==> src/rtl/uart_tx_scheduler.sv <==
// uart_tx_scheduler: round-robin arbiter that shares one UART
// transmitter among NUM_REQ requesters, with a WAIT timeout.
module uart_tx_scheduler #(
  parameter int NUM_REQ        = 4,
  parameter int DATA_WIDTH     = 8,
  parameter int TIMEOUT_CYCLES = 4096,
  localparam int IW            = $clog2(NUM_REQ)
) (
  input  logic                          clk,
  input  logic                          rst,
  input  logic [NUM_REQ-1:0]            req_valid,
  input  logic [NUM_REQ*DATA_WIDTH-1:0] req_data,
  output logic [NUM_REQ-1:0]            req_ready,
  output logic [NUM_REQ-1:0]            req_done,
  output logic                          tx_start,
  output logic [DATA_WIDTH-1:0]         tx_data,
  input  logic                          tx_done,
  output logic                          busy,
  output logic [IW-1:0]                 grant_idx,
  output logic                          timeout_err
);

  typedef enum logic [1:0] {
    S_IDLE,
    S_START,
    S_WAIT
  } state_t;

  localparam logic [15:0] TMAX = 16'(TIMEOUT_CYCLES - 1);

  state_t                  state;
  logic [IW-1:0]           ptr;
  logic [IW-1:0]           winner;
  logic [IW-1:0]           scan;
  logic                    found;
  logic [15:0]             cnt;
  logic [DATA_WIDTH-1:0]   data_arr [NUM_REQ];

  for (genvar g = 0; g < NUM_REQ; g++) begin : g_unpack
    assign data_arr[g] = req_data[g*DATA_WIDTH +: DATA_WIDTH];
  end

  assign busy = (state != S_IDLE);

  // Round-robin search starting just after the pointer, with wrap.
  always_comb begin
    winner = '0;
    scan   = '0;
    found  = 1'b0;
    for (int k = 1; k <= NUM_REQ; k++) begin
      scan = IW'((int'(ptr) + k) % NUM_REQ);
      if (!found && req_valid[scan]) begin
        found  = 1'b1;
        winner = scan;
      end
    end
  end

  // Only the winner sees ready, and only while idle and out of reset.
  always_comb begin
    req_ready = '0;
    if (state == S_IDLE && !rst && found)
      req_ready[winner] = 1'b1;
  end

  // Scheduler FSM with registered start/done/timeout pulses.
  always_ff @(posedge clk) begin
    if (rst) begin
      state       <= S_IDLE;
      tx_start    <= 1'b0;
      tx_data     <= '0;
      req_done    <= '0;
      timeout_err <= 1'b0;
      grant_idx   <= '0;
      ptr         <= IW'(NUM_REQ - 1);
      cnt         <= '0;
    end else begin
      tx_start    <= 1'b0;
      req_done    <= '0;
      timeout_err <= 1'b0;
      unique case (state)
        S_IDLE: begin
          if (found) begin
            tx_data   <= data_arr[winner];
            grant_idx <= winner;
            tx_start  <= 1'b1;
            state     <= S_START;
          end
        end
        S_START: begin
          cnt   <= '0;
          state <= S_WAIT;
        end
        S_WAIT: begin
          if (tx_done) begin
            req_done[grant_idx] <= 1'b1;
            ptr                 <= grant_idx;
            state               <= S_IDLE;
          end else if (cnt == TMAX) begin
            timeout_err <= 1'b1;
            ptr         <= grant_idx;
            state       <= S_IDLE;
          end else begin
            cnt <= cnt + 16'd1;
          end
        end
        default: state <= S_IDLE;
      endcase
    end
  end

endmodule

==> config.mk <==
export PLATFORM = ihp-sg13g2
export DESIGN_NAME = uart_tx_scheduler
export DESIGN_NICKNAME = d
export VERILOG_FILES = /design/src/rtl/uart_tx_scheduler.sv
export SDC_FILE = /design/constraint.sdc
export NUM_CORES = 1
export LEC_CHECK = 0
export BUFFER_PORTS_ARGS = -buffer_cell sg13g2_buf_2
export CAP_MARGIN = 0
export CORE_MARGIN = 24
export CORE_UTILIZATION = 35
export DETAILED_ROUTE_END_ITERATION = 16
export PLACE_DENSITY = 0.55
export SLEW_MARGIN = 20
export SYNTH_ARGS = -nofsm -noshare
export SYNTH_HDL_FRONTEND = slang
export SYNTH_SLANG_ARGS = --single-unit
export TNS_END_PERCENT = 10
==> constraint.sdc <==
create_clock -name clk -period 1.93 [get_ports clk]
set_input_delay 0.386 -clock clk [delete_from_list [all_inputs] [get_ports clk]]
set_output_delay 0.386 -clock clk [all_outputs]
set_load 0.01 [all_outputs]
# --- After elaboration in Yosys (flattened, before gate mapping) ---
# Cells that the tools add are included.
op_classes:
  add_sub_neg: 5
  order_cmp: 9
  eq_ne: 7
  muxes: 35
  bitwise: 4
  n_reduce_logical: 22
op_table:
  columns: ["operator", "n"]
  rows:
  - ["16-bit two-way mux", 2]
  - ["16-bit one-hot mux with 2 select lines", 1]
  - ["2-bit by 3-bit less-than comparator with 1-bit output, second input constant", 6]
  - ["2-bit two-way mux", 9]
  - ["16-bit by 1-bit adder with 16-bit output, second input constant", 1]
  - ["8-bit binary-select mux with 2-bit select", 1]
  - ["16-bit by 12-bit equality test with 1-bit output, second input constant", 1]
  - ["8-bit two-way mux", 2]
  - ["1-bit two-way mux", 12]
  - ["1-bit binary-select mux with 2-bit select", 4]
  - ["1-bit logical AND", 7]
  - ["2-bit != test, second input constant", 3]
  - ["2-bit one-hot mux with 3 select lines", 1]
  - ["2-bit AND reduction", 3]
  - ["2-bit nonzero test", 3]
  - ["3-bit OR reduction", 2]
  - ["2-bit by 1-bit adder with 2-bit output, second input constant", 2]
  - ["2-bit adder, second input constant", 2]
  - ["1-bit demux with 2-bit select", 2]
  - ["2-bit by 1-bit greater-or-equal comparator with 1-bit output, second input constant", 2]
  - ["1-bit logical NOT", 4]
  - ["4-bit two-way mux", 1]
  - ["3-bit greater-or-equal comparator, second input constant", 1]
  - ["3-bit != test, second input constant", 1]
  - ["other kinds (7)", 9]
word_totals:
  register_bits: 36
  output_inout_bits: 21

# --- Longest topological paths before layout ---
# Gate-level depths: netlist of the first run.
depth:
  word_depth: 18
  depth_mapped: 8
  depth_no_buf: 5

# --- Least setup slack after synthesis of the first run ---
# OpenSTA, ideal clock, no wires.
synth_timing:
  kind: "input -> output"
  startpoint: "input req_valid[1]"
  endpoint: "output req_ready[0]"
  t_arrival_ps: 1275
  slack_ps: 269
  path_stages: 6
  n_path_buf: 2
  cell_sequence: "nor2b_1 > o21ai_1 > nand3_1 > buf_1 > buf_1 > nor4_1"
synth_via:
  elab_chain_len: 17
  elab_cells_between_ends: 29
  cone_classes: "order compare: 2; mux: 19; reduce/logical: 8"
synth_lines:
  columns: ["element", "line", "text"]
  rows:
  - ["start: declaration", "11", "input logic [NUM_REQ-1:0] req_valid,"]
  - ["1-bit binary-select mux with 2-bit select", "52", "if (!found && req_valid[scan]) begin"]
  - ["1-bit two-way mux (implied by the code)", "52", null]
  - ["1-bit two-way mux", "52", null]
  - ["1-bit logical NOT", "52", null]
  - ["1-bit logical AND", "52", null]
  - ["1-bit two-way mux", "52", null]
  - ["1-bit logical NOT", "52", null]
  - ["1-bit logical AND", "52", null]
  - ["1-bit two-way mux", "52", null]
  - ["1-bit logical NOT", "52", null]
  - ["1-bit logical AND", "52", null]
  - ["2-bit two-way mux", "52", null]
  - ["2-bit by 3-bit less-than comparator with 1-bit output (implied by the code) or 2-bit by 1-bit greater-or-equal comparator with 1-bit output (tied branches)", "63", "req_ready[winner] = 1'b1;"]
  - ["1-bit logical AND (implied by the code)", "63", null]
  - ["1-bit two-way mux (implied by the code)", "63", null]
  - ["1-bit demux with 2-bit select", "63", null]
  - ["4-bit two-way mux (*)", "62", "if (state == S_IDLE && !rst && found)"]
  - ["end: declaration", "13", "output logic [NUM_REQ-1:0] req_ready,"]
# Mark *: on every way between the ends. The rest lies on a longest branch, timed or not. The select of a mux whose other input is x is not followed.

# --- Worst setup path in the final report of the first run ---
layout_timing:
  startpoint: "input req_valid[1]"
  endpoint: "output req_ready[3]"
# Same word-level chain as after synthesis.

==> impl_metrics.yaml, run 1 <==
outcome:
  status: "finished clean"
detailed_routing:
  drt-initial-drc-count: 89
  dr.pass1.iters: 4
  detail-route-antenna-nets: 0
  wl_per_cell_um: 24.5
  vias_per_cell: 5.71
  wirelength_metal2_mm: 4.82
  wl_metal3_mm: 4.15
  drc: 0
  wl_mm: 9.06
  metal4_wirelength_um: 93
  via_count: 2106
synth:
  synth-compound-area-share: 0.179
  synthTopCellsByArea: "dfrbpq_1 45%, o21ai_1 5.8%, a21oi_1 4.0%"
  synth_top_cell_area_share: 0.452
  synth.area.mux_share: 0.00931
  synth-xor-area-share: 0
  synth_comb_area_leader: "simple AND/OR/NAND/NOR gates"
  synth.distinct_cells: 30
  synthFlopType: "dfrbpq_1"
  synth-seq-area-share: 0.452
  syn_inst: 259
  synthSimpleGateAreaFrac: 0.296
  syn_area_per_cell_um2: 15.1
  yosys_warnings: 1
  synth_seq_cells: 36
  synth_top_area_cell: "dfrbpq_1"
  netlist_area_um2: 3900
timing:
  fin_crit_ps: 1680
  finalHoldViolCount: 0
  skew_ps: 6.37
  holdWs_ps: 291
  drv_fanout: 0
  fmax_mhz: 594
  worst_slew_pin_slew_ps: 374
  relSlewSlack: 0.851
  setup_viol: 0
  rsz0062_at_grt: "no"
  min_period_over_period: 0.873
  tns_ps: 0
  finalMaxSlewViolations: 0
power_and_ir_drop:
  sequentialPowerShare: 0.648
  powerDensity_nw_per_um2: 342
  peakVddDrop_uv: 2840
  fin_total_pwr_mw: 1.65
  clockPowerShare: 0.218
  p_int_mw: 1.32
  p_comb_frac: 0.134
  switching_share: 0.201
  switching_power_mw: 0.331
  p_leak_nw: 385
global_route:
  grt_pass1_vias: 2178
  grt_first_pass_wirelength_mm: 13.9
  grt_overflow: 0
  grt.total_usage: 0.0533
  grt_max_degree: 9
  antenna_found_initial: 0
placement:
  gp_congestion: 0.507
  hpwl_mm: 7.18
  placed_area_um2: 4670
  numPortBuffers: 59
  dp_cells: 356
clock_network:
  cts_root_buf: "buf_4"
  cts_setup_buffers: 0
  clk_latency_ps: 230
  clock-sinks: 36
  h-tree-depth: 3
  cts_resized: 0
  cts_tree: "done"
  cts_buffers: 9
  cts_hold_buf: 0
  cts_buffer_depth: 2
  clk_pin_slew_ps: 40
worst_setup_path:
  crit_path_start_kind: "input pin"
  startpoint: "req_valid[1]"
  cp.required_ps: 1540
  critPathArrivalTime_ps: 1300
  r2r_cells: 6
  regToRegSetupSlack_ps: 360
  r2r_start: "cnt[1]"
  reg2reg_to: "cnt[6]"
  crit_end: "req_ready[3]"
  critical_path.max_fanout: 6
  worstSetupPathType: "input pin to output pin"
  cp-end-kind: "output pin"
die:
  tap_cells: 0
  io_pins: 60
  dieArea_um2: 23600
  rows: 27
  die_x_um: 154
  coreArea_um2: 10700
  die_h_um: 154
  initial_utilization: 0.363
layout:
  antennaDiodeCount: 0
  layout.nets: 406
  num-fill-cells: 685
  design_area_um2: 4820
  drive_gt1_frac: 0.195
  areaGrowthSynthToFinish_pct: 23.6
  layoutNonFillerInstCount: 369
run:
  max_cap_viol_count: 0
min_path:
  min_path_type: "flip-flop to flip-flop"
flip-flops by register name (all words and copies together) (netlist names):
| signal | flops |
|---|---|
| tx_start | 1 |
| state | 2 |
| grant_idx | 2 |
| tx_data | 8 |
| timeout_err | 1 |
| cnt | 16 |
| ptr | 2 |
| req_done | 4 |
Yosys cell counts (all sizes together), types with 4 or more instances:
cell and count:
a21oi 18, a221oi 8, o21ai 25, nor3 16
dfrbpq 36, nor2 15, nand2 19, a21o 12
nand3 13, buf 15, and2 14, or4 4
nand2b 6, inv 16, nand4 11, nor4 13
cells in the final DEF (no fill, tap or decap), types with 14 or more instances in the layout:
cell type   n
buf_2      60
dfrbpq_1   36
tiehi      36
o21ai_1    25
inv_1      20
nand2_1    19
a21oi_1    17
buf_1      17
nor3_1     16
nor2_1     15
and2_1     14
per-stage QoR:
stage,util,worst slack (ps)
after floorplan,-,269
after global placement,0.435,324
after detailed placement,0.435,282
after CTS,0.449,258
after global routing,0.449,124
final,0.449,246
final cells by class:
| class | instances | area, µm² | share of cell area |
|---|---|---|---|
| multi-input combinational | 191 | 1890 | 0.392 |
| sequential | 36 | 1760 | 0.366 |
| timing repair buffer | 77 | 668 | 0.139 |
| tie | 36 | 261 | 0.0542 |
| clock buffer | 9 | 131 | 0.0271 |
| inverter | 16 | 87.1 | 0.0181 |
| clock inverter | 4 | 21.8 | 0.00452 |
worst min-delay path by stage:
stage | start | end | slack [ps] | cells after the start
final | cnt[11] | cnt[11] | 290 | 2
after global routing | cnt[11] | cnt[11] | 310 | 2
after CTS | cnt[11] | cnt[11] | 290 | 2
after detailed placement | cnt[11] | cnt[11] | 280 | 2
after global placement | cnt[11] | cnt[11] | 280 | 2
after floorplan | cnt[11] | cnt[11] | 260 | 2
worst max-delay path, stage by stage:
cell     delay, ps
buf_2           70
nor2b_1        140
o21ai_1        110
buf_1          130
and3_1         140
nor4_1         180
buf_2          140
kinds of logic (layout without fill, tap and decap cells):
family / after synthesis / after routing
and+or+nand+nor: 123 / 123
other: 1 / 36
buffers and inverters: 31 / 106
AOI/OAI and AO/OA: 66 / 66
DFF: 36 / 36
muxes: 2 / 2
routing by layer:
metal / part of all wire / GRT usage
Metal2: 0.53 / 0.131
Metal3: 0.46 / 0.0867
Metal4: 0.010 / 0.000192
Metal5: 0 / 0
power by group through the flow:
stage          sequential, mW  combinational, mW  clock [mW]
6_report                 1.07              0.221       0.360
5_1_grt                  1.07              0.251       0.412
4_1_cts                  1.07              0.224       0.377
2_1_floorplan            1.08              0.122           0
3_3_place_gp             1.08              0.221           0
3_5_place_dp             1.08              0.222           0
No activity file was read; power rests on OpenSTA's default activity.
==> inputs of run 2 (changes only) <==
==> constraint.sdc (replaced) <==
create_clock -name clk -period 2.15 [get_ports clk]
set_input_delay 0.43 -clock clk [delete_from_list [all_inputs] [get_ports clk]]
set_output_delay 0.43 -clock clk [all_outputs]
set_load 0.01 [all_outputs]
==> impl_metrics.yaml, run 2 (synthesis gave the netlist of run 1 again) <==
outcome:
  status: "finished clean"
global_route:
  grt_pass1_vias: 2178
  grt_first_pass_wirelength_mm: 14.1
  grt.total_usage: 0.0541
  antenna_found_initial: 0
  grt_max_degree: 9
  grt_overflow: 0
min_path:
  min-delay-start: "cnt[11]"
  min_path_type: "flip-flop to flip-flop"
  whs_endpoint: "cnt[11]"
  min_path_cells: 2
worst_setup_path:
  cp.required_ps: 1720
  startpoint: "req_valid[1]"
  r2r_cells: 6
  crit_path_start_kind: "input pin"
  critPathArrivalTime_ps: 1510
  cp-end-kind: "output pin"
  worstSetupPathType: "input pin to output pin"
  regToRegSetupSlack_ps: 550
  reg2reg_to: "cnt[3]"
  r2r_start: "cnt[1]"
  critical_path.max_fanout: 7
placement:
  gp_congestion: 0.512
  hpwl_mm: 7.29
  dp_cells: 351
  numPortBuffers: 59
  placed_area_um2: 4630
  post-place-ws_ps: 234
detailed_routing:
  drc: 0
  vias_per_cell: 5.69
  wl_per_cell_um: 24.8
  dr.pass1.iters: 4
  drt-initial-drc-count: 103
  detail-route-antenna-nets: 0
  wl_mm: 9.01
  via_count: 2070
die:
  dieArea_um2: 23600
  initial_utilization: 0.363
  tap_cells: 0
  die_x_um: 154
  die_h_um: 154
  rows: 27
  io_pins: 60
  coreArea_um2: 10700
layout:
  num-fill-cells: 705
  final_common_cell: "buf_2"
  areaGrowthSynthToFinish_pct: 22.7
  final_cell_mix: "60 x buf_2, 36 x dfrbpq_1, 36 x tiehi, 25 x o21ai_1, 20 x inv_1"
  reg.largest.list: "cnt (16), tx_data (8), req_done (4)"
  layoutNonFillerInstCount: 364
  regMostFlops: "cnt"
  seqCellArea_um2: 1760
  design_area_um2: 4780
  drive_gt1_frac: 0.198
  largest_reg_flops: 16
  final_util: 0.446
  layout.nets: 401
  antennaDiodeCount: 0
  multiInputGateArea_um2: 1890
clock_network:
  cts_tree: "done"
  cts_buffers: 9
  clk_latency_ps: 230
  clk_pin_slew_ps: 40
  h-tree-depth: 3
  cts_buffer_depth: 2
  cts_setup_buffers: 0
  cts_hold_buf: 0
  cts_root_buf: "buf_4"
  cts_resized: 0
  clock-sinks: 36
timing:
  finalMaxSlewViolations: 0
  relSlewSlack: 0.857
  worst_slew_pin_slew_ps: 358
  tns_ps: 0
  min_period_over_period: 0.904
  rsz0062_at_grt: "no"
  fmax_mhz: 514
  setup_slack_ps: 206
  fin_crit_ps: 1940
  finalHoldViolCount: 0
  skew_ps: 7.31
  setup_viol: 0
  drv_fanout: 0
  holdWs_ps: 290
power_and_ir_drop:
  p_leak_nw: 383
  powerDensity_nw_per_um2: 309
  peakVddDrop_uv: 2250
  fin_total_pwr_mw: 1.48
run:
  max_cap_viol_count: 0
run 2: cell count changes in the layout (fill, tap and decap cells not counted):
cell	delta
buf_1	-5
run 2: worst max-delay path, cell delays in order:
cell     delay, ps
buf_2           80
nor2b_1         80
o21ai_1        280
nand3_1        290
nor4_1         210
buf_2          140
run 2: power by group:
group	internal, mW	switching (mW)	total, mW
sequential	0.943	0.0152	0.959
combinational	0.0788	0.117	0.196
clock	0.159	0.163	0.322
total	1.18	0.295	1.48
run 2: how the worst max path moves through the flow:
stage	slack [ps]	cells past startpoint	end
floorplan	400	6	req_ready[0]
CTS	230	6	req_ready[2]
finish	210	6	req_ready[2]
global placement	290	6	req_ready[0]
global route	100	6	req_ready[2]
detailed placement	230	6	req_ready[2]
run 2: area by class of cell:
| cell class | count | area share |
|---|---|---|
| multi-input cells | 191 | 0.395 |
| flip-flops and latches | 36 | 0.369 |
| repair buffers | 72 | 0.132 |
| tie cells | 36 | 0.0546 |
| clock buffers | 9 | 0.0273 |
| inverters | 16 | 0.0182 |
| clock inverters | 4 | 0.00455 |
run 2: metal layers:
metal / up-vias / GRT usage / wire [µm]
Metal5: - / 0 / 0
Metal4: 0 / 0 / 117
Metal3: 22 / 0.0852 / 3880
Metal2: 906 / 0.137 / 5010
Metal1: 1142 / - / -
==> inputs of run 3 (changes only) <==
--- a/config.mk
+++ b/config.mk
@@ -5,12 +5,13 @@
 export SDC_FILE = /design/constraint.sdc
 export NUM_CORES = 1
 export LEC_CHECK = 0
+export ABC_AREA = 1
 export BUFFER_PORTS_ARGS = -buffer_cell sg13g2_buf_2
 export CAP_MARGIN = 0
 export CORE_MARGIN = 24
 export CORE_UTILIZATION = 35
 export DETAILED_ROUTE_END_ITERATION = 16
-export PLACE_DENSITY = 0.55
+export PLACE_DENSITY = 0.56
 export SLEW_MARGIN = 20
 export SYNTH_ARGS = -nofsm -noshare
 export SYNTH_HDL_FRONTEND = slang
==> impl_metrics.yaml, run 3 <==
outcome:
  status: "finished clean"
detailed_routing:
  drt-initial-drc-count: 102
  drc: 0
  via_count: 2046
  vias_per_cell: 5.23
  dr.pass1.iters: 4
  detail-route-antenna-nets: 0
  wl_mm: 8.19
  wl_per_cell_um: 21.0
synth:
  synth_top_cell_area_share: 0.468
  netlist_area_um2: 3770
  synth_commonest_cells: "63 x nand2_1, 36 x dfrbpq_1, 35 x a21oi_1"
  syn_inst: 278
  synth.distinct_cells: 25
  synth_seq_cells: 36
  synth-seq-area-share: 0.468
  synth_top_area_cell: "dfrbpq_1"
  syn_area_per_cell_um2: 13.5
  synthFlopType: "dfrbpq_1"
  yosysMostFrequentCell: "nand2_1"
  synthTopCellsByArea: "dfrbpq_1 47%, nand2_1 12%, a21oi_1 8.4%"
  yosys_warnings: 1
timing:
  worst_slew_pin_slew_ps: 436
  setup_viol: 0
  fmax_mhz: 525
  rsz0062_at_grt: "no"
  holdWs_ps: 296
  relSlewSlack: 0.826
  tns_ps: 0
  skew_ps: 3.74
  min_period_over_period: 0.886
  drv_fanout: 0
  fin_crit_ps: 1900
  finalMaxSlewViolations: 0
  finalHoldViolCount: 0
power_and_ir_drop:
  sequentialPowerShare: 0.620
  p_comb_frac: 0.176
  fin_total_pwr_mw: 1.58
  switching_power_mw: 0.351
  p_leak_nw: 353
  p_int_mw: 1.23
  switching_share: 0.222
  clockPowerShare: 0.204
  powerDensity_nw_per_um2: 331
  peakVddDrop_uv: 2700
die:
  die_x_um: 152
  tap_cells: 0
  die_h_um: 152
  io_pins: 60
  rows: 26
  initial_utilization: 0.370
  coreArea_um2: 10200
  dieArea_um2: 23000
placement:
  numPortBuffers: 59
  placed_area_um2: 4550
  gp_congestion: 0.553
  dp_cells: 374
  hpwl_mm: 6.61
layout:
  drive_gt1_frac: 0.215
  regMostFlops: "cnt"
  antennaDiodeCount: 0
  final_cell_mix: "61 x nand2_1, 60 x buf_2, 38 x inv_1, 36 x dfrbpq_1, 36 x tiehi"
  areaGrowthSynthToFinish_pct: 26.4
  layoutNonFillerInstCount: 391
  design_area_um2: 4760
  num-fill-cells: 656
  reg.largest.list: "cnt (16), tx_data (8), req_done (4)"
  layout.nets: 428
  final_common_cell: "nand2_1"
  largest_reg_flops: 16
worst_setup_path:
  cp.required_ps: 1720
  worstSetupPathType: "flip-flop to output pin"
  crit_path_frequent_cell: "nor2_1"
  slowest_stage: "dfrbpq_1"
  worstPathCellList: "buf_2 -> nor2_1 -> a21oi_1 -> nor2_1 -> nand2b_1 -> nor2_1 -> nand2b_1 -> o21ai_1 -> buf_8 -> buf_1 -> nor3_1 -> buf_2"
  crit_path_max_incr_delay_ps: 200
  crit_path_start_kind: "flip-flop"
  critPathArrivalTime_ps: 1470
  cp-end-kind: "output pin"
  critical_path.max_fanout: 8
clock_network:
  clk_latency_ps: 230
  cts_buffer_depth: 2
  clock-sinks: 36
  cts_buffers: 9
  cts_root_buf: "buf_4"
  cts_tree: "done"
  clk_pin_slew_ps: 40
  h-tree-depth: 3
global_route:
  grt_util_metal2: 0.117
  grt_overflow: 0
  grt_use_metal3: 0.0865
  grtUsagemetal4: 0
  grt_max_degree: 9
  grt_pass1_vias: 2161
  busiest_layer: "Metal2"
  grt_first_pass_wirelength_mm: 12.9
  grt.total_usage: 0.0500
  antenna_found_initial: 0
min_path:
  min_path_type: "flip-flop to flip-flop"
run:
  max_cap_viol_count: 0
-- run 3: cell count changes in the layout (fill, tap and decap cells not counted), moves of 8 or more --
cell,previous run,this run
nand2_1,19,61
a21oi_1,17,35
inv_1,20,38
and2_1,14,1
a21o_1,12,0
nor4_1,13,2
a221oi_1,8,0
-- run 3: what timing repair did --
| item | 4_1_cts | 5_1_grt |
|---|---|---|
| hold buffers | 0 | 0 |
| resized for setup | 0 | 3 |
| endpoints found under the hold margin | 0 | 0 |
| setup buffers | 0 | 4 |
| setup endpoints to repair | 0 | 3 |
-- run 3: cells by family (layout without fill, tap and decap cells) --
logic type,count (synthesis),after routing,share of synthesized area
compound gates,62,62,0.151
buf+inv,41,119,0.0670
simple gates,137,137,0.308
flops,36,36,0.468
xor+xnor,1,1,0.00385
other cells,1,36,0.00193
-- run 3: power groups by stage --
stage	clock network [mW]	logic [mW]	registers, mW
floorplan	0	0.152	0.991
global placement	0	0.264	0.989
detailed placement	0	0.264	0.990
CTS	0.333	0.265	0.979
global route	0.362	0.315	0.983
finish	0.321	0.278	0.978
-- run 3: path summary, 6_finish.rpt --
path                              from            to  slack, ps  cells after the start
worst max-delay path            ptr[0]  req_ready[1]        250                     12
worst min-delay path            cnt[8]        cnt[8]        300                      2
worst min register to register  cnt[8]        cnt[8]        300                      2
worst max register to register  cnt[0]        cnt[6]        310                     10
-- run 3: area by class of cell --
| type | count | area [µm²] | share of cell area |
|---|---|---|---|
| flip-flops and latches | 36 | 1760 | 0.370 |
| multi-input cells | 200 | 1750 | 0.368 |
| repair buffers | 70 | 633 | 0.133 |
| tie cells | 36 | 261 | 0.0549 |
| inverters | 36 | 200 | 0.0419 |
| clock buffers | 9 | 131 | 0.0274 |
| clock inverters | 4 | 21.8 | 0.00457 |
-- run 3: worst max-delay path, delay by kind of cell, from the launching register on --
family	cells	cell delay, ps
flip-flops	1	200
AO/OA/AOI/OAI	2	130
buffers and inverters	4	400
AND/OR/NAND/NOR	6	530
-- run 3: per-layer routing --
| metal | part of all wire | vias up | wire (µm) |
|---|---|---|---|
| Metal1 | - | 1130 | - |
| Metal2 | 0.51 | 888 | 4210 |
| Metal3 | 0.46 | 28 | 3810 |
| Metal4 | 0.021 | 0 | 169 |
| Metal5 | 0 | - | 0 |
-- run 3: metrics by stage --
stage,setup slack [ps],util
after floorplan,433,-
after global placement,245,0.447
after detailed placement,192,0.447
after CTS,60.0,0.462
after global routing,53.9,0.467
final,246,0.467
